<file path="config.mk">
export PLATFORM = asap7
export DESIGN_NAME = adc3wire_config_sequencer
export DESIGN_NICKNAME = d
export VERILOG_FILES = /design/src/rtl/adc3wire_config_sequencer.sv
export SDC_FILE = /design/constraint.sdc
export NUM_CORES = 1
export LEC_CHECK = 0
export BUFFER_PORTS_ARGS = -buffer_cell BUFx2_ASAP7_75t_R
export CORE_ASPECT_RATIO = 0.7
export CORE_MARGIN = 1
export CORE_UTILIZATION = 60
export CORNER = TC
export DETAILED_ROUTE_END_ITERATION = 6
export GPL_TIMING_DRIVEN = 1
export PLACE_DENSITY = 0.85
export SYNTH_ARGS = -nofsm -noshare
export SYNTH_HDL_FRONTEND = slang
export SYNTH_SLANG_ARGS = --single-unit
</file>
<file path="constraint.sdc">
# times in ps, capacitances in fF
create_clock -name wb_clk_i -period 550 [get_ports wb_clk_i]
set_input_delay 55 -clock wb_clk_i [delete_from_list [all_inputs] [get_ports wb_clk_i]]
set_output_delay 55 -clock wb_clk_i [all_outputs]
set_load 5 [all_outputs]
</file>
<file path="src/rtl/adc3wire_config_sequencer.sv">
// ============================================================================
// Module      : adc3wire_config_sequencer
// Description : Replays an ADC register table after reset, then arbitrates
//               host writes onto one 3-wire serializer with a per-transfer
//               timeout.
// Revision    : 1.0 - initial release
// ============================================================================
`default_nettype none

module adc3wire_config_sequencer #(
    parameter int                        NUM_ENTRIES    = 4,
    parameter logic [20*NUM_ENTRIES-1:0] INIT_TABLE     = {NUM_ENTRIES{20'h0}},
    parameter int                        AUTOCONFIG     = 1,
    parameter int                        STARTUP_DELAY  = 256,
    parameter int                        TIMEOUT_CYCLES = 1023
) (
    input  logic        wb_clk_i,
    input  logic        wb_rst_i,
    input  logic        host_req,
    input  logic [3:0]  host_addr,
    input  logic [15:0] host_data,
    output logic        host_ack,
    output logic        host_busy,
    input  logic        rerun,
    output logic        cfg_start,
    output logic [3:0]  cfg_addr,
    output logic [15:0] cfg_data,
    input  logic        cfg_done,
    output logic        auto_done,
    output logic        timeout_err
);

    localparam int   c_dly_w     = (STARTUP_DELAY > 0) ? $clog2(STARTUP_DELAY + 1) : 1;
    localparam int   c_tmo_w     = (TIMEOUT_CYCLES > 1) ? $clog2(TIMEOUT_CYCLES + 1) : 1;
    localparam logic c_auto      = (AUTOCONFIG != 0);
    localparam logic [3:0] c_last = 4'(NUM_ENTRIES - 1);

    typedef enum logic [2:0] {
        ST_STARTUP   = 3'd0,
        ST_IDLE      = 3'd1,
        ST_ISSUE     = 3'd2,
        ST_WAIT_BUSY = 3'd3,
        ST_WAIT_DONE = 3'd4,
        ST_COMPLETE  = 3'd5
    } state_t;

    state_t               state_q;
    logic [c_dly_w-1:0]   delay_q;
    logic [c_tmo_w-1:0]   tmo_q;
    logic [3:0]           index_q;
    logic                 auto_pending_q;
    logic                 src_host_q;
    logic                 aborted_q;
    logic                 rerun_pend_q;
    logic                 host_ack_q;
    logic                 host_busy_q;
    logic                 cfg_start_q;
    logic [3:0]           cfg_addr_q;
    logic [15:0]          cfg_data_q;
    logic                 auto_done_q;
    logic                 timeout_err_q;

    logic [c_tmo_w-1:0]   tmo_d;
    logic                 tmo_hit_d;
    logic                 pend_d;
    logic [3:0]           index_d;
    logic [8:0]           entry_base_d;
    logic [19:0]          entry_d;

    // A rerun seen in IDLE/STARTUP acts in the same cycle, so arbitration
    // looks at the post-rerun pending flag and index.
    always_comb begin
        tmo_d        = tmo_q + 1'b1;
        tmo_hit_d    = (tmo_d >= c_tmo_w'(TIMEOUT_CYCLES));
        pend_d       = auto_pending_q | rerun;
        index_d      = rerun ? 4'd0 : index_q;
        entry_base_d = 9'(index_d) * 9'd20;
        entry_d      = INIT_TABLE[entry_base_d +: 20];
    end

    always_ff @(posedge wb_clk_i) begin
        if (wb_rst_i) begin
            state_q        <= ST_STARTUP;
            delay_q        <= c_dly_w'(STARTUP_DELAY);
            tmo_q          <= '0;
            index_q        <= 4'd0;
            auto_pending_q <= 1'b0;
            src_host_q     <= 1'b0;
            aborted_q      <= 1'b0;
            rerun_pend_q   <= 1'b0;
            host_ack_q     <= 1'b0;
            host_busy_q    <= 1'b0;
            cfg_start_q    <= 1'b0;
            cfg_addr_q     <= 4'd0;
            cfg_data_q     <= 16'd0;
            auto_done_q    <= 1'b0;
            timeout_err_q  <= 1'b0;
        end else begin
            cfg_start_q <= 1'b0;
            host_ack_q  <= 1'b0;

            if (rerun && (state_q == ST_ISSUE || state_q == ST_WAIT_BUSY ||
                          state_q == ST_WAIT_DONE)) begin
                rerun_pend_q <= 1'b1;
            end

            case (state_q)
                ST_STARTUP: begin
                    if (rerun) begin
                        auto_pending_q <= 1'b1;
                        index_q        <= 4'd0;
                        auto_done_q    <= 1'b0;
                        timeout_err_q  <= 1'b0;
                    end
                    if (delay_q == '0) begin
                        state_q        <= ST_IDLE;
                        auto_pending_q <= c_auto | pend_d;
                        auto_done_q    <= ~(c_auto | pend_d);
                    end else begin
                        delay_q <= delay_q - 1'b1;
                    end
                end

                ST_IDLE: begin
                    if (rerun) begin
                        auto_pending_q <= 1'b1;
                        index_q        <= 4'd0;
                        auto_done_q    <= 1'b0;
                        timeout_err_q  <= 1'b0;
                    end
                    if (cfg_done) begin
                        if (pend_d) begin
                            cfg_addr_q  <= entry_d[19:16];
                            cfg_data_q  <= entry_d[15:0];
                            src_host_q  <= 1'b0;
                            aborted_q   <= 1'b0;
                            cfg_start_q <= 1'b1;
                            state_q     <= ST_ISSUE;
                        end else if (host_req) begin
                            cfg_addr_q  <= host_addr;
                            cfg_data_q  <= host_data;
                            src_host_q  <= 1'b1;
                            aborted_q   <= 1'b0;
                            host_busy_q <= 1'b1;
                            cfg_start_q <= 1'b1;
                            state_q     <= ST_ISSUE;
                        end
                    end
                end

                ST_ISSUE: begin
                    tmo_q   <= '0;
                    state_q <= ST_WAIT_BUSY;
                end

                ST_WAIT_BUSY, ST_WAIT_DONE: begin
                    tmo_q <= tmo_d;
                    if (state_q == ST_WAIT_BUSY && !cfg_done) begin
                        state_q <= ST_WAIT_DONE;
                    end else if (state_q == ST_WAIT_DONE && cfg_done) begin
                        state_q    <= ST_COMPLETE;
                        host_ack_q <= src_host_q;
                    end else if (tmo_hit_d) begin
                        // A stuck autoconfig entry abandons the rest of the table.
                        state_q       <= ST_COMPLETE;
                        host_ack_q    <= src_host_q;
                        timeout_err_q <= 1'b1;
                        if (!src_host_q) begin
                            auto_pending_q <= 1'b0;
                            auto_done_q    <= 1'b1;
                            aborted_q      <= 1'b1;
                        end
                    end
                end

                ST_COMPLETE: begin
                    state_q     <= ST_IDLE;
                    host_busy_q <= 1'b0;
                    if (!src_host_q) begin
                        if (aborted_q) begin
                            index_q <= 4'd0;
                        end else if (index_q == c_last) begin
                            auto_pending_q <= 1'b0;
                            auto_done_q    <= 1'b1;
                            index_q        <= 4'd0;
                        end else begin
                            index_q <= index_q + 4'd1;
                        end
                    end
                    if (rerun_pend_q || rerun) begin
                        auto_pending_q <= 1'b1;
                        index_q        <= 4'd0;
                        auto_done_q    <= 1'b0;
                        timeout_err_q  <= 1'b0;
                        rerun_pend_q   <= 1'b0;
                    end
                end

                default: begin
                    state_q <= ST_IDLE;
                end
            endcase
        end
    end

    assign host_ack    = host_ack_q;
    assign host_busy   = host_busy_q;
    assign cfg_start   = cfg_start_q;
    assign cfg_addr    = cfg_addr_q;
    assign cfg_data    = cfg_data_q;
    assign auto_done   = auto_done_q;
    assign timeout_err = timeout_err_q;

endmodule

`default_nettype wire

</file>
<file path="asap7_excerpts/config.mk">
# Excerpt of asap7/config.mk
# A value set with ?= is a default, which the design's own settings replace.
export DONT_USE_CELLS          = *x1p*_ASAP7* *xp*_ASAP7*
export DONT_USE_CELLS          += SDF* ICG*
export PLACE_DENSITY ?= 0.60
export MIN_ROUTING_LAYER       ?= M2
export MIN_CLK_ROUTING_LAYER   ?= M4
export MAX_ROUTING_LAYER       ?= M7
</file>
<file path="asap7_excerpts/tech.lef">
# Excerpt of asap7/lef/asap7_tech_1x_201209.lef
LAYER M1
  TYPE ROUTING ;
  DIRECTION VERTICAL ;
  PITCH 0.036 ;
  WIDTH 0.018 ;
END M1
LAYER M2
  TYPE ROUTING ;
  DIRECTION HORIZONTAL ;
  WIDTH 0.018 ;
  PITCH 0.045 0.036 ;
END M2
LAYER M3
  TYPE ROUTING ;
  DIRECTION VERTICAL ;
  PITCH 0.036 ;
  WIDTH 0.018 ;
END M3
LAYER M4
  TYPE ROUTING ;
  DIRECTION HORIZONTAL ;
  PITCH 0.048 ;
  WIDTH 0.024 ;
END M4
LAYER M5
  TYPE ROUTING ;
  DIRECTION VERTICAL ;
  PITCH 0.048 ;
  WIDTH 0.024 ;
END M5
LAYER M6
  TYPE ROUTING ;
  DIRECTION HORIZONTAL ;
  PITCH 0.064 ;
  WIDTH 0.032 ;
END M6
LAYER M7
  TYPE ROUTING ;
  DIRECTION VERTICAL ;
  PITCH 0.064 ;
  WIDTH 0.032 ;
  TYPE ROUTING ;
  DIRECTION VERTICAL ;
END M7
# Excerpt of asap7/lef/asap7sc7p5t_28_R_1x_220121a.lef
SITE asap7sc7p5t
  CLASS CORE ;
  SIZE 0.054 BY 0.270 ;
END asap7sc7p5t
</file>
<file path="asap7_excerpts/setRC.tcl">
# Excerpt of asap7/setRC.tcl
# Resistance in kohm and capacitance in fF, per um of wire. Final timing uses extracted values instead.
set_layer_rc -layer M2 -resistance 4.62311E-02 -capacitance 1.84542E-01
set_layer_rc -layer M3 -resistance 3.63251E-02 -capacitance 1.53955E-01
set_layer_rc -layer M4 -resistance 2.03083E-02 -capacitance 1.89434E-01
set_layer_rc -layer M5 -resistance 1.93005E-02 -capacitance 1.71593E-01
set_layer_rc -layer M6 -resistance 1.18619E-02 -capacitance 1.76146E-01
set_layer_rc -layer M7 -resistance 1.25311E-02 -capacitance 1.47030E-01
set_wire_rc -signal -resistance 3.23151E-02 -capacitance 1.73323E-01
set_wire_rc -clock -resistance 5.13971E-02 -capacitance 1.44549E-01
</file>
<file path="asap7_excerpts/cells.lib">
/* An excerpt, not the whole library; the values are those that the flow read. It holds, for a
   selection of cell families, the type with the most instances after synthesis (run 1). It also
   covers part of the worst setup path after synthesis (run 1). Delay tables are given for some arcs
   of that path, cut to the rows and columns near its slews and loads. Where several tables fit an
   arc's edges, the slowest sets its delay; tables that set no delay on this path are left out.
   Units and nominal conditions, the same in each file, are given once. Everything else is left out.
   */
/* asap7/lib/NLDM/asap7sc7p5t_AO_RVT_TT_nldm_211120.lib.gz */
library (asap7sc7p5t_AO_RVT_TT_nldm_211120) {
  delay_model : table_lookup;
  capacitive_load_unit (1,ff);
  leakage_power_unit : "1pW";
  time_unit : "1ps";
  voltage_unit : "1V";
  input_threshold_pct_fall : 50;
  input_threshold_pct_rise : 50;
  nom_temperature : 25;
  nom_voltage : 0.7;
  output_threshold_pct_fall : 50;
  output_threshold_pct_rise : 50;
  slew_lower_threshold_pct_fall : 10;
  slew_lower_threshold_pct_rise : 10;
  slew_upper_threshold_pct_fall : 90;
  slew_upper_threshold_pct_rise : 90;
  operating_conditions (PVT_0P7V_25C) {
    process : 1;
    temperature : 25;
    voltage : 0.7;
  }
  lu_table_template (delay_template_7x7_x1) {
    variable_1 : input_net_transition;
    variable_2 : total_output_net_capacitance;
  }
  cell (AO32x1_ASAP7_75t_R) {
    area : 0.11664;
    leakage_power () {
      value : 118.948;
    }
    pin (Y) {
      direction : output;
      function : "(A1 * A2 * A3) + (B1 * B2)";
    }
    pin (A1) {
      direction : input;
      capacitance : 0.502399;
      rise_capacitance : 0.498511;
      fall_capacitance : 0.502399;
    }
    pin (A2) {
      direction : input;
      capacitance : 0.416872;
      rise_capacitance : 0.416872;
      fall_capacitance : 0.413182;
    }
    pin (A3) {
      direction : input;
      capacitance : 0.465327;
      rise_capacitance : 0.465327;
      fall_capacitance : 0.461051;
    }
    pin (B1) {
      direction : input;
      capacitance : 0.443051;
      rise_capacitance : 0.443051;
      fall_capacitance : 0.443037;
    }
    pin (B2) {
      direction : input;
      capacitance : 0.401133;
      rise_capacitance : 0.401133;
      fall_capacitance : 0.395474;
    }
  }
  cell (AOI21x1_ASAP7_75t_R) {
    area : 0.11664;
    pin (Y) {
      direction : output;
      function : "(!A1 * !B) + (!A2 * !B)";
      timing () {
        related_pin : "A1";
        timing_sense : negative_unate;
        timing_type : combinational;
        cell_rise (delay_template_7x7_x1) {
          index_1 ("10, 20");
          index_2 ("0.36, 0.72");
          values ( \
            "9.4793, 11.0027", \
            "11.3523, 13.1862" \
          );
        }
      }
    }
    pin (A1) {
      direction : input;
      capacitance : 1.11252;
      rise_capacitance : 1.09883;
      fall_capacitance : 1.11252;
    }
    pin (A2) {
      direction : input;
      capacitance : 0.963289;
      rise_capacitance : 0.963289;
      fall_capacitance : 0.962465;
    }
    pin (B) {
      direction : input;
      capacitance : 1.13437;
      rise_capacitance : 1.13437;
      fall_capacitance : 1.1324;
    }
  }
}
/* asap7/lib/NLDM/asap7sc7p5t_INVBUF_RVT_TT_nldm_220122.lib.gz */
library (asap7sc7p5t_INVBUF_RVT_TT_nldm_211120) {
  lu_table_template (delay_template_7x7_x1) {
    variable_1 : input_net_transition;
    variable_2 : total_output_net_capacitance;
  }
  cell (BUFx6f_ASAP7_75t_R) {
    area : 0.1458;
    pin (Y) {
      direction : output;
      function : "A";
      timing () {
        related_pin : "A";
        timing_sense : positive_unate;
        timing_type : combinational;
        cell_fall (delay_template_7x7_x1) {
          index_1 ("10, 20");
          index_2 ("2.88, 5.76, 11.52");
          values ( \
            "17.6858, 19.9362, 23.7036", \
            "21.2604, 23.4789, 27.2467" \
          );
        }
      }
    }
    pin (A) {
      direction : input;
      capacitance : 1.20287;
      rise_capacitance : 1.20169;
      fall_capacitance : 1.20287;
    }
  }
  cell (INVx1_ASAP7_75t_R) {
    area : 0.04374;
    leakage_power () {
      value : 51.1588;
    }
    pin (Y) {
      direction : output;
      function : "!A";
    }
    pin (A) {
      direction : input;
      capacitance : 0.619928;
      rise_capacitance : 0.619928;
      fall_capacitance : 0.619647;
    }
  }
  cell (INVx3_ASAP7_75t_R) {
    area : 0.0729;
    pin (Y) {
      direction : output;
      function : "!A";
      timing () {
        related_pin : "A";
        timing_sense : negative_unate;
        timing_type : combinational;
        cell_fall (delay_template_7x7_x1) {
          index_1 ("20, 40, 80");
          index_2 ("1.44, 2.88, 5.76");
          values ( \
            "8.38607, 10.9878, 14.9703", \
            "10.9016, 14.5221, 19.9901", \
            "14.0775, 19.1248, 26.7309" \
          );
        }
      }
    }
    pin (A) {
      direction : input;
      capacitance : 1.76686;
      rise_capacitance : 1.76574;
      fall_capacitance : 1.76686;
    }
  }
}
/* asap7/lib/NLDM/asap7sc7p5t_OA_RVT_TT_nldm_211120.lib.gz */
library (asap7sc7p5t_OA_RVT_TT_nldm_211120) {
  lu_table_template (delay_template_7x7_x1) {
    variable_1 : input_net_transition;
    variable_2 : total_output_net_capacitance;
  }
  cell (OA21x2_ASAP7_75t_R) {
    area : 0.10206;
    pin (Y) {
      direction : output;
      function : "(A1 * B) + (A2 * B)";
      timing () {
        related_pin : "A2";
        timing_sense : positive_unate;
        timing_type : combinational;
        cell_fall (delay_template_7x7_x1) {
          index_1 ("10, 20, 40");
          index_2 ("1.44, 2.88");
          values ( \
            "25.1128, 28.5773", \
            "28.2634, 31.7266", \
            "34.282, 37.7652" \
          );
        }
      }
      timing () {
        related_pin : "B";
        timing_sense : positive_unate;
        timing_type : combinational;
        when : "(A1 * !A2)";
        cell_fall (delay_template_7x7_x1) {
          index_1 ("10, 20");
          index_2 ("1.44, 2.88, 5.76");
          values ( \
            "18.7101, 21.695, 26.8477", \
            "22.3075, 25.2924, 30.4652" \
          );
        }
      }
    }
    pin (A1) {
      direction : input;
      capacitance : 0.554684;
      rise_capacitance : 0.547145;
      fall_capacitance : 0.554684;
    }
    pin (A2) {
      direction : input;
      capacitance : 0.584891;
      rise_capacitance : 0.583924;
      fall_capacitance : 0.584891;
    }
    pin (B) {
      direction : input;
      capacitance : 0.572654;
      rise_capacitance : 0.572654;
      fall_capacitance : 0.565111;
    }
  }
}
/* asap7/lib/NLDM/asap7sc7p5t_SEQ_RVT_TT_nldm_220123.lib */
library (asap7sc7p5t_SEQ_RVT_TT_nldm_220123) {
  lu_table_template (delay_template_7x7) {
    variable_1 : input_net_transition;
    variable_2 : total_output_net_capacitance;
  }
  cell (DFFHQNx1_ASAP7_75t_R) {
    area : 0.2916;
    leakage_power () {
      value : 229.737;
    }
    pin (QN) {
      direction : output;
      function : "IQN";
      timing () {
        related_pin : "CLK";
        timing_sense : non_unate;
        timing_type : rising_edge;
        cell_rise (delay_template_7x7) {
          index_1 ("5, 10");
          index_2 ("2.88, 5.76");
          values ( \
            "59.6949, 73.0025", \
            "61.4278, 74.7336" \
          );
        }
      }
    }
    pin (CLK) {
      direction : input;
      capacitance : 0.474736;
      rise_capacitance : 0.474467;
      fall_capacitance : 0.474736;
    }
    pin (D) {
      direction : input;
      capacitance : 0.558822;
      rise_capacitance : 0.558822;
      fall_capacitance : 0.555706;
    }
    ff (IQN,IQNN) {
      clocked_on : "CLK";
      next_state : "!D";
    }
  }
}
/* asap7/lib/NLDM/asap7sc7p5t_SIMPLE_RVT_TT_nldm_211120.lib.gz */
library (asap7sc7p5t_SIMPLE_RVT_TT_nldm_211120) {
  lu_table_template (delay_template_7x7_x1) {
    variable_1 : input_net_transition;
    variable_2 : total_output_net_capacitance;
  }
  cell (OR5x1_ASAP7_75t_R) {
    area : 0.11664;
    pin (Y) {
      direction : output;
      function : "(A) + (B) + (C) + (D) + (E)";
      timing () {
        related_pin : "D";
        timing_sense : positive_unate;
        timing_type : combinational;
        cell_fall (delay_template_7x7_x1) {
          index_1 ("10, 20, 40");
          index_2 ("1.44, 2.88");
          values ( \
            "50.3696, 57.6235", \
            "52.3726, 59.6515", \
            "55.9351, 63.1926" \
          );
        }
      }
    }
    pin (A) {
      direction : input;
      capacitance : 0.516661;
      rise_capacitance : 0.516661;
      fall_capacitance : 0.515297;
    }
    pin (B) {
      direction : input;
      capacitance : 0.469667;
      rise_capacitance : 0.458156;
      fall_capacitance : 0.469667;
    }
    pin (C) {
      direction : input;
      capacitance : 0.468006;
      rise_capacitance : 0.456165;
      fall_capacitance : 0.468006;
    }
    pin (D) {
      direction : input;
      capacitance : 0.468636;
      rise_capacitance : 0.457041;
      fall_capacitance : 0.468636;
    }
    pin (E) {
      direction : input;
      capacitance : 0.505944;
      rise_capacitance : 0.493509;
      fall_capacitance : 0.505944;
    }
  }
}
</file>
; The excerpt's cells in the synthesized netlist (run 1)
[synth_cells_by_type]
columns = cell, count, total_area_um2
row1 = DFFHQNx1, 55, 16.038
row2 = INVx1, 49, 2.143
row3 = AO32x1, 20, 2.333
row4 = AOI21x1, 14, 1.633
row5 = OA21x2, 14, 1.429
row6 = OR5x1, 3, 0.350
row7 = BUFx6f, 2, 0.292
row8 = INVx3, 1, 0.073
row9 = other types (30), 145, 14.799
row10 = total, 303, 39.089

; Worst setup path after synthesis (run 1), arc by arc
; No wires, ideal clock.
[synth_path_start]
kind = flip-flop to flip-flop
launch_clock_arrival_ps = 0.0
[synth_arcs]
columns = cell, arc, edge_in_out, input_slew_ps, output_load_fF, arc_delay_ps, out_arrival_ps
row1 = DFFHQNx1, CLK->QN, rise->rise, 0.0, 5.49, 70.0, 70.0
row2 = INVx3, A->Y, rise->fall, 58.6, 1.76, 13.3, 83.3
row3 = BUFx6f, A->Y, fall->fall, 15.4, 6.45, 22.3, 105.6
row4 = OR5x1, D->Y, fall->fall, 12.1, 2.64, 56.8, 162.5
row5 = OA21x2, A2->Y, fall->fall, 30.0, 2.07, 32.8, 195.3
row6 = OA21x2, B->Y, fall->fall, 13.8, 2.26, 21.8, 217.0
row7 = AO21x1, A1->Y, fall->fall, 14.5, 1.11, 24.3, 241.3
row8 = AOI21x1, A1->Y, fall->rise, 13.0, 0.56, 10.9, 252.2
[synth_capture]
arrival_time_ps = 252.2
required_time_ps = 528.5
setup_slack_ps = 276.3

==> summary.txt, run 1 <==
Status
  – Run status: finished clean

Power
  – Power Dens Cells: 8980 nW/um2
  – Tot Pwr: 0.391 mW
  – Peak supply drop: 3.82 mV
  – Leakage: 38.0 nW

Finish
  – # fillers: 318
  – Final Cell Area: 43.6 um2
  – Footprint of the multi-input gates: 19.2 um2
  – Sequential cell area: 16.0 um2
  – Final core utilization: 70.0%
  – Share of post-route cells with drive strength above 1: 30.1%
  – Synthesis-to-finish area growth: 11.5%
  – ANT cells: 0
  – Final net count: 366

Clock network
  – Post_cts resized: 0
  – Max clock buf depth: 2
  – Worst-path clk slew: 52 ps
  – Num CTS Buffers: 5
  – H-tree depth: 2
  – Post-CTS Hold Buffers: 0
  – # Post-CTS Setup Buffers: 0
  – CTS tree: built
  – Sink Count: 55
  – Worst-skew pair later-pin latency: 61 ps
  – CTS root buf: BUFx2

GRT
  – First-pass GRT wire length: 1160 um
  – Via count of the first global-routing pass: 2567
  – Gr ovfl total: 0
  – Largest net degree at the start of global routing: 23
  – GRT Total Usage: 8.60%

Synthesis
  – Syn Inst Count: 303
  – Largest cells by area after synthesis: DFFHQNx1 (41%), AO32x1 (6.0%), INVx1 (5.5%), AOI21x1 (4.2%), AO21x1 (4.0%)
  – Synth cell types: 38
  – XOR/XNOR Fraction of Synth Area: 2.09%
  – Post-synthesis adder-cell area fraction: 0%
  – Compound-Gate Fraction of Synth Area: 26.9%
  – Simple-gate share of the synthesized area: 20.2%
  – Syn Area/Cell: 0.129 um2
  – Yosys top cell by area: DFFHQNx1
  – Area of the mapped netlist: 39.1 um2
  – Register bit count reported by yosys: 55
  – Sequential element share of the synthesized area: 41.0%
  – Post-synth top area share: 41.0%
  – Largest family of logic cells by synthesized area: compound AO/OA/AOI/OAI gates
  – Ys flop type: DFFHQNx1
  – Post-synth ARST share: 0%
  – Synth warnings: 1
  – Mapped Nets: 328

Worst hold path
  – WHS Path Cells: 2
  – Worst Hold Launch: host_data[15]
  – Worst hold path type: in2reg
  – Hold Path End: cfg_data[15]

Die
  – Die Width: 11.6 um
  – Vert. Die Dim: 8.75 um
  – DIE AREA: 102 um2
  – Initial Util: 62.8%
  – Rows: 24
  – IO Count: 50
  – Total core area: 62.3 um2

Timing
  – Hold Violations, Final: 0
  – Post-route minimum period: 340 ps
  – Worst-Margin Slew: 135 ps
  – Post-route setup TNS: 0 ps
  – Count of final setup violators: 0
  – Tcrit/Tclk final: 61.8%
  – Setup WS post-layout: 210 ps
  – Max-slew headroom: 57.8%
  – Final Max Slew Viols: 0
  – Clock skew: 7.76 ps
  – Max Fclk: 2940 MHz
  – RSZ-0062 raised after global routing: no

Critical path
  – Endpoint type of the worst setup path: flop
  – Worst path arrival time: 385 ps
  – Reg2reg end: auto_pending_q
  – Data required time of the critical path: 595 ps
  – Crit-path max FO: 15
  – R2R Setup Slk: 210 ps
  – Cells on worst reg2reg path: 6
  – R2R Path Start: state_q[2]
  – Startpoint types: flop
  – Crit Path Category: reg2reg

Routing
  – WL M4: 71 um
  – Wire per inst: 1.85 um
  – Detail Route M3 WL: 325 um
  – Initial DRC count: 63
  – DRT Wirelength: 722 um
  – Via Count: 2947
  – ANT nets after route: 0
  – Residual DRC: 0
  – WL M2: 286 um
  – Drt via density: 7.56
  – DR pass1 iterations: 3

Placement
  – PortBufs: 49
  – Placed Area: 42.6 um2
  – Final HPWL DP: 529 um
  – DP Worst Slack: 228 ps
  – Placer Congestion: 0.524

Job
  – Max Cap Viol: 0
==> state kept, by name (all words and copies together), names as in the netlist <==
| signal | flops |
|---|---|
| tmo_q | 10 |
| index_q | 4 |
| rerun_pend_q | 1 |
| host_ack | 1 |
| timeout_err | 1 |
| delay_q | 9 |
| cfg_data | 16 |
| state_q | 3 |
| cfg_addr | 4 |
| auto_done | 1 |
| host_busy | 1 |
| src_host_q | 1 |
| cfg_start | 1 |
| auto_pending_q | 1 |
| aborted_q | 1 |
==> cells in the mapped netlist, types with 2 or more instances <==
cell type and number:
AND2x2 7, AND3x1 15, AND4x1 5, AND4x2 2, AND5x1 3, AO21x1 18
AO221x1 2, AO32x1 20, AOI211x1 3, AOI21x1 14, BUFx2 13, BUFx3 3
BUFx6f 2, DFFHQNx1 55, INVx1 49, NAND2x1 14, NAND2x2 2, NOR2x1 6
NOR3x1 2, OA211x2 8, OA21x2 14, OA22x2 2, OAI21x1 6, OR2x2 2
OR3x1 14, OR4x1 6, OR5x1 3, XNOR2x2 3
==> where the power goes <==
group	internal [mW]	total [mW]	leakage (nW)	switching, mW
clock	0.0319	0.0708	1.32	0.0389
combinational	0.0706	0.153	24.5	0.0820
sequential	0.146	0.168	12.1	0.0220
==> worst max-delay path, cell delays in order (launching register included) <==
cell      delay [ps]
DFFHQNx1         107
INVx1             50
OR3x1             55
AND2x2            41
AO21x2            35
AND3x1            19
AOI211x1          15
==> routing by layer <==
layer / vias up / GRT usage [%]
M7: - / 0
M5: 2 / 2.57
M2: 1558 / 20.7
M3: 193 / 15.7
M4: 49 / 3.06
M1: 1145 / -
M6: 0 / 0
==> layout make-up <==
type	count	share of cell area, %
clock buffer	7	2.11
inverter	51	5.29
clock inverter	1	0.234
tap	48	3.21
timing repair buffer	49	8.20
sequential	55	36.8
multi-input combinational	179	44.2
==> layout by cell type (no fill, tap or decap), types with 2 or more instances in the layout <==
| master | instances |
|---|---|
| OA21x2 | 14 |
| OR5x1 | 3 |
| AND3x1 | 15 |
| OA22x2 | 2 |
| OA211x2 | 8 |
| AO21x1 | 18 |
| OR4x1 | 6 |
| AND2x2 | 7 |
| INVx1 | 49 |
| OR3x1 | 14 |
| NOR3x1 | 2 |
| AOI21x1 | 14 |
| AOI211x1 | 3 |
| NOR2x1 | 6 |
| OAI21x1 | 6 |
| AND5x1 | 3 |
| NAND2x1 | 14 |
| AND4x2 | 2 |
| AO32x1 | 20 |
| OR2x2 | 2 |
| BUFx2 | 54 |
| DFFHQNx1 | 55 |
| XNOR2x2 | 3 |
| AO221x1 | 2 |
| NAND2x2 | 2 |
| AND4x1 | 5 |
==> logic make-up after synthesis <==
| kind of cell | after synthesis |
|---|---|
| xor gates and xnor gates | 5 |
| DFF | 55 |
| buffers and inverters | 69 |
| AOI/OAI and AO/OA | 92 |
| and+or+nand+nor | 82 |
==> how the worst max path moves through the flow <==
stage | from | to | cells after the start
6_report | state_q[2] | auto_pending_q | 6
2_1_floorplan | state_q[1] | index_q[1] | 7
4_1_cts | state_q[1] | auto_pending_q | 6
5_1_grt | state_q[2] | auto_pending_q | 6
3_5_place_dp | state_q[1] | auto_pending_q | 6
3_3_place_gp | state_q[1] | auto_pending_q | 6
==> metrics by stage <==
stage | hold WS (ps) | instances
6_report | 7.68 | 390
5_1_grt | 5.15 | 390
4_1_cts | 7.98 | 390
3_5_place_dp | 56.7 | 382
3_3_place_gp | 55.7 | 382
2_1_floorplan | 54.5 | 303
(Power assumes the default switching activity.)
==> inputs of run 2 (changes only) <==
Settings changed: CORE_UTILIZATION 60 to 57, PLACE_DENSITY 0.85 to 0.82.
Clock period 550 ps to 350 ps, I/O delays scaled along.
==> run 2 against run 1 <==
Net effect: sequential power grew 55%; via count grew 1.8%; final area grew 3.9%; critical path type unchanged.
==> summary.txt, run 2 (synthesis gave the netlist of run 1 again) <==
Status
  – Run status: finished clean

Clock network
  – Post_cts resized: 0
  – Post-CTS Hold Buffers: 20
  – CTS tree: built
  – # Post-CTS Setup Buffers: 0
  – Max clock buf depth: 2
  – Worst-skew pair later-pin latency: 60 ps
  – Num CTS Buffers: 5
  – Worst-path clk slew: 50 ps
  – H-tree depth: 2
  – Sink Count: 55
  – CTS root buf: BUFx2

Critical path
  – Crit Path Category: reg2reg
  – Critical path buffer and inverter count: 1
  – Worst path arrival time: 349 ps
  – CP top delay family: simple AND/OR/NAND/NOR gates
  – Startpoint types: flop
  – R2R Path Start: state_q[1]
  – Reg2reg end: auto_pending_q
  – Data required time of the critical path: 393 ps
  – Endpoint type of the worst setup path: flop
  – Slowest CP cell: DFFHQNx1
  – R2R Setup Slk: 44 ps
  – Worst-path cell chain: BUFx3, OR3x1, AND2x2, AO21x2, AND3x1, AOI211x1
  – Cells on worst reg2reg path: 6
  – Crit-path max FO: 10
  – Max incr delay on CP: 88 ps

Routing
  – DRT Wirelength: 714 um
  – Via Count: 2999
  – DR pass1 iterations: 4
  – Drt via density: 7.23
  – Wire per inst: 1.72 um
  – Residual DRC: 0
  – Initial DRC count: 66
  – ANT nets after route: 0

Finish
  – Synthesis-to-finish area growth: 15.9%
  – Share of post-route cells with drive strength above 1: 34.5%
  – Final Cell Area: 45.3 um2
  – ANT cells: 0
  – Largest register FFs: 16
  – Non-filler cells, final: 415
  – Commonest non-fill, non-tap cells in the layout: BUFx2 (74), DFFHQNx1 (55), INVx1 (49)
  – Final net count: 390
  – Commonest non-fill, non-tap cell in the layout: BUFx2

Placement
  – Placer Congestion: 0.555
  – Placed cell count: 388
  – Placed Area: 43.0 um2
  – Final HPWL DP: 506 um
  – PortBufs: 49

Timing
  – Clock skew: 6.73 ps
  – Post-route minimum period: 306 ps
  – Count of final setup violators: 0
  – Worst-Margin Slew: 117 ps
  – Hold Slack: 6.21 ps
  – RSZ-0062 raised after global routing: no
  – Final Max Slew Viols: 0
  – Post-route setup TNS: 0 ps
  – Hold Violations, Final: 0
  – Max-slew headroom: 63.4%
  – Max Fclk: 3270 MHz
  – Tcrit/Tclk final: 87.4%

Power
  – Peak supply drop: 6.27 mV
  – Sw Ratio: 36.1%
  – Leakage: 39.7 nW
  – Flop pwr share: 42.9%
  – Tot Pwr: 0.610 mW
  – Power Dens Cells: 13500 nW/um2
  – Clock power frac: 16.8%
  – Comb power frac: 40.3%
  – Sw power: 0.220 mW
  – P_int: 0.390 mW

Worst hold path
  – Hold Path End: cfg_data[14]
  – Worst Hold Launch: host_data[14]
  – WHS Path Cells: 3
  – Worst hold path type: in2reg

Die
  – Rows: 25
  – Initial Util: 58.9%
  – DIE AREA: 106 um2
  – Vert. Die Dim: 8.93 um
  – Total core area: 66.3 um2
  – Die Width: 11.9 um
  – IO Count: 50

GRT
  – Via count of the first global-routing pass: 2724
  – Gr ovfl total: 0
  – Largest net degree at the start of global routing: 23
  – GRT Total Usage: 8.58%
  – First-pass GRT wire length: 1180 um

Job
  – Max Cap Viol: 0
-- run 2: through the flow --
| stage | util (%) | setup WS, ps |
|---|---|---|
| finish | 68.3 | 44.1 |
| floorplan | - | 76.3 |
| detailed placement | 64.8 | 57.2 |
| CTS | 68.3 | 45.5 |
| global placement | 64.8 | 60.0 |
| global route | 68.3 | 36.9 |
-- run 2: worst max-delay path by stage --
stage,start,to,slack [ps],depth (start not counted)
floorplan,state_q[1],index_q[1],76,7
global placement,state_q[1],auto_pending_q,60,6
detailed placement,state_q[2],delay_q[4],57,5
CTS,state_q[2],auto_pending_q,46,6
global route,state_q[2],auto_pending_q,37,6
finish,state_q[1],auto_pending_q,44,6
-- run 2: worst min-delay path, stage by stage --
cell and delay (ps):
BUFx2 15, BUFx2 17, AO32x1 21
-- run 2: per-layer routing --
metal  vias up  track usage [%]  wire length [um]
M1        1193                -                 -
M2        1553             20.3               268
M3         195             15.5               323
M4          58             3.00                76
M5           0             3.33                47
M6           0                0                 0
M7           -                0                 0
-- run 2: area by class of cell --
class / count / area (um2)
fill: 319 / 21.0
multi-input combinational: 179 / 19.2
sequential: 55 / 16.0
timing repair buffer: 73 / 5.38
inverter: 51 / 2.30
tap: 50 / 1.46
clock buffer: 6 / 0.802
clock inverter: 1 / 0.0729
-- run 2: power groups by stage --
| stage | Combinational [mW] | Clock [mW] | Sequential (mW) |
|---|---|---|---|
| CTS | 0.245 | 0.104 | 0.261 |
| global placement | 0.239 | 0 | 0.270 |
| detailed placement | 0.240 | 0 | 0.270 |
| finish | 0.246 | 0.103 | 0.261 |
| global route | 0.257 | 0.107 | 0.263 |
| floorplan | 0.232 | 0 | 0.257 |
==> inputs of run 3 (changes only) <==
Settings changed: PLACE_DENSITY 0.82 to 0.86, TNS_END_PERCENT from default to 50.
==> run 3 against run 2 <==
Net effect: non-clock buffer count stayed put; via count is 1.5% higher; register-to-register slack worse by 12 ps; final cell count is 0.24% higher; flip-flop and latch count stayed put; power is 1.9% higher.
==> summary.txt, run 3 (synthesis gave the netlist of run 1 again) <==
Power
  – Power Dens Cells: 13700 nW/um2
  – Peak supply drop: 5.04 mV
  – Leakage: 39.9 nW

Critical path
  – Endpoint type of the worst setup path: flop
  – Worst path arrival time: 366 ps
  – Reg2reg end: auto_pending_q
  – Worst setup path startpoint: state_q[1]
  – Crit path to: auto_pending_q
  – R2R Path Start: state_q[1]
  – R2R Setup Slk: 32 ps
  – Crit-path max FO: 12
  – Cells on worst reg2reg path: 6
  – Crit Path Category: reg2reg
  – Startpoint types: flop
  – Data required time of the critical path: 398 ps

Clock network
  – Post_cts resized: 0
  – Num CTS Buffers: 5
  – H-tree depth: 2
  – CTS tree: built
  – Worst-skew pair later-pin latency: 61 ps
  – Max clock buf depth: 2
  – Worst-path clk slew: 51 ps
  – # Post-CTS Setup Buffers: 0
  – CTS root buf: BUFx2
  – Sink Count: 55

GRT
  – First-pass GRT wire length: 1240 um
  – Top Usage Layer GRT: M2
  – Gr ovfl total: 0
  – GRT Total Usage: 8.93%
  – M4 global-route usage: 2.58%
  – M2 Track Usage GR: 21.3%
  – Largest net degree at the start of global routing: 23
  – Via count of the first global-routing pass: 2884
  – GR Util M3: 17.3%

Timing
  – Final Max Slew Viols: 0
  – Setup WS post-layout: 32.0 ps
  – Clock skew: 6.46 ps
  – Tcrit/Tclk final: 90.8%
  – Count of final setup violators: 0
  – Hold Violations, Final: 0
  – Max Fclk: 3150 MHz
  – Post-route minimum period: 318 ps
  – Worst-Margin Slew: 124 ps
  – RSZ-0062 raised after global routing: no
  – Max-slew headroom: 61.4%
  – Post-route setup TNS: 0 ps

Die
  – Total core area: 66.3 um2
  – Rows: 25
  – Initial Util: 58.9%
  – Vert. Die Dim: 8.93 um
  – DIE AREA: 106 um2
  – Die Width: 11.9 um
  – IO Count: 50

Finish
  – Largest register FFs: 16
  – ANT cells: 0
  – Synthesis-to-finish area growth: 16.3%
  – Commonest non-fill, non-tap cell in the layout: BUFx2
  – # fillers: 337
  – Commonest non-fill, non-tap cells in the layout: BUFx2 (74), DFFHQNx1 (55), INVx1 (49)
  – Share of post-route cells with drive strength above 1: 34.7%
  – Final net count: 390

Routing
  – DRT Wirelength: 750 um
  – Initial DRC count: 83
  – Wire per inst: 1.80 um
  – Residual DRC: 0
  – ANT nets after route: 0
  – DR pass1 iterations: 4
  – Via Count: 3044
  – Drt via density: 7.32

Worst hold path
  – Worst hold path type: in2reg

Placement
  – Final HPWL DP: 530 um
  – Placer Congestion: 0.532
  – PortBufs: 49
  – DP Worst Slack: 45.6 ps

Status
  – Run status: finished clean

Job
  – Max Cap Viol: 0
==> run 3: metal layers <==
layer  wire length [um]  part of all wire, %
M2                  281                   37
M3                  351                   47
M4                   85                   11
M5                   33                  4.4
M6                    0                    0
M7                    0                    0
==> run 3: through the flow <==
stage,total power [mW],instances,area [um2],hold slack [ps],util (%)
final,0.622,416,45.4,5.74,68.5
after floorplan,0.489,303,39.1,45.4,-
after detailed placement,0.512,388,43.0,56.8,64.8
after CTS,0.620,416,45.4,4.32,68.5
after global routing,0.638,416,45.4,1.90,68.5
after global placement,0.508,388,43.0,55.6,64.8
==> run 3: area by class of cell <==
class | instances | area (um2) | area share [%]
clock buffer | 7 | 0.919 | 2.02
clock inverter | 1 | 0.102 | 0.225
inverter | 51 | 2.30 | 5.07
multi-input combinational | 179 | 19.2 | 42.3
sequential | 55 | 16.0 | 35.3
tap | 50 | 1.46 | 3.21
timing repair buffer | 73 | 5.38 | 11.8
==> run 3: power breakdown <==
group          switching [mW]  internal [mW]
combinational           0.132          0.116
clock                  0.0609         0.0501
sequential             0.0336          0.229
total                   0.226          0.395
==> run 3: what timing repair did <==
item                       CTS  global route
hold buffers                20             0
setup endpoints to repair    0             0
hold endpoints to repair    20             0
==> run 3: worst min-delay path by stage <==
stage                      start          end  slack (ps)  cells after the start
floorplan           host_data[0]  cfg_data[0]          45                      1
global placement      delay_q[8]   delay_q[8]          56                      1
detailed placement    delay_q[8]   delay_q[8]          57                      1
CTS                 host_data[9]  cfg_data[9]           4                      3
global route        host_data[2]  cfg_data[2]           2                      3
finish              host_data[8]  cfg_data[8]           6                      3
==> run 3: worst max-delay path, cell delays in order (launching register included) <==
cell and delay (ps):
DFFHQNx1 103, INVx3 35, OR3x1 54, AND2x2 43
AO21x2 35, AND3x1 18, AOI211x1 14
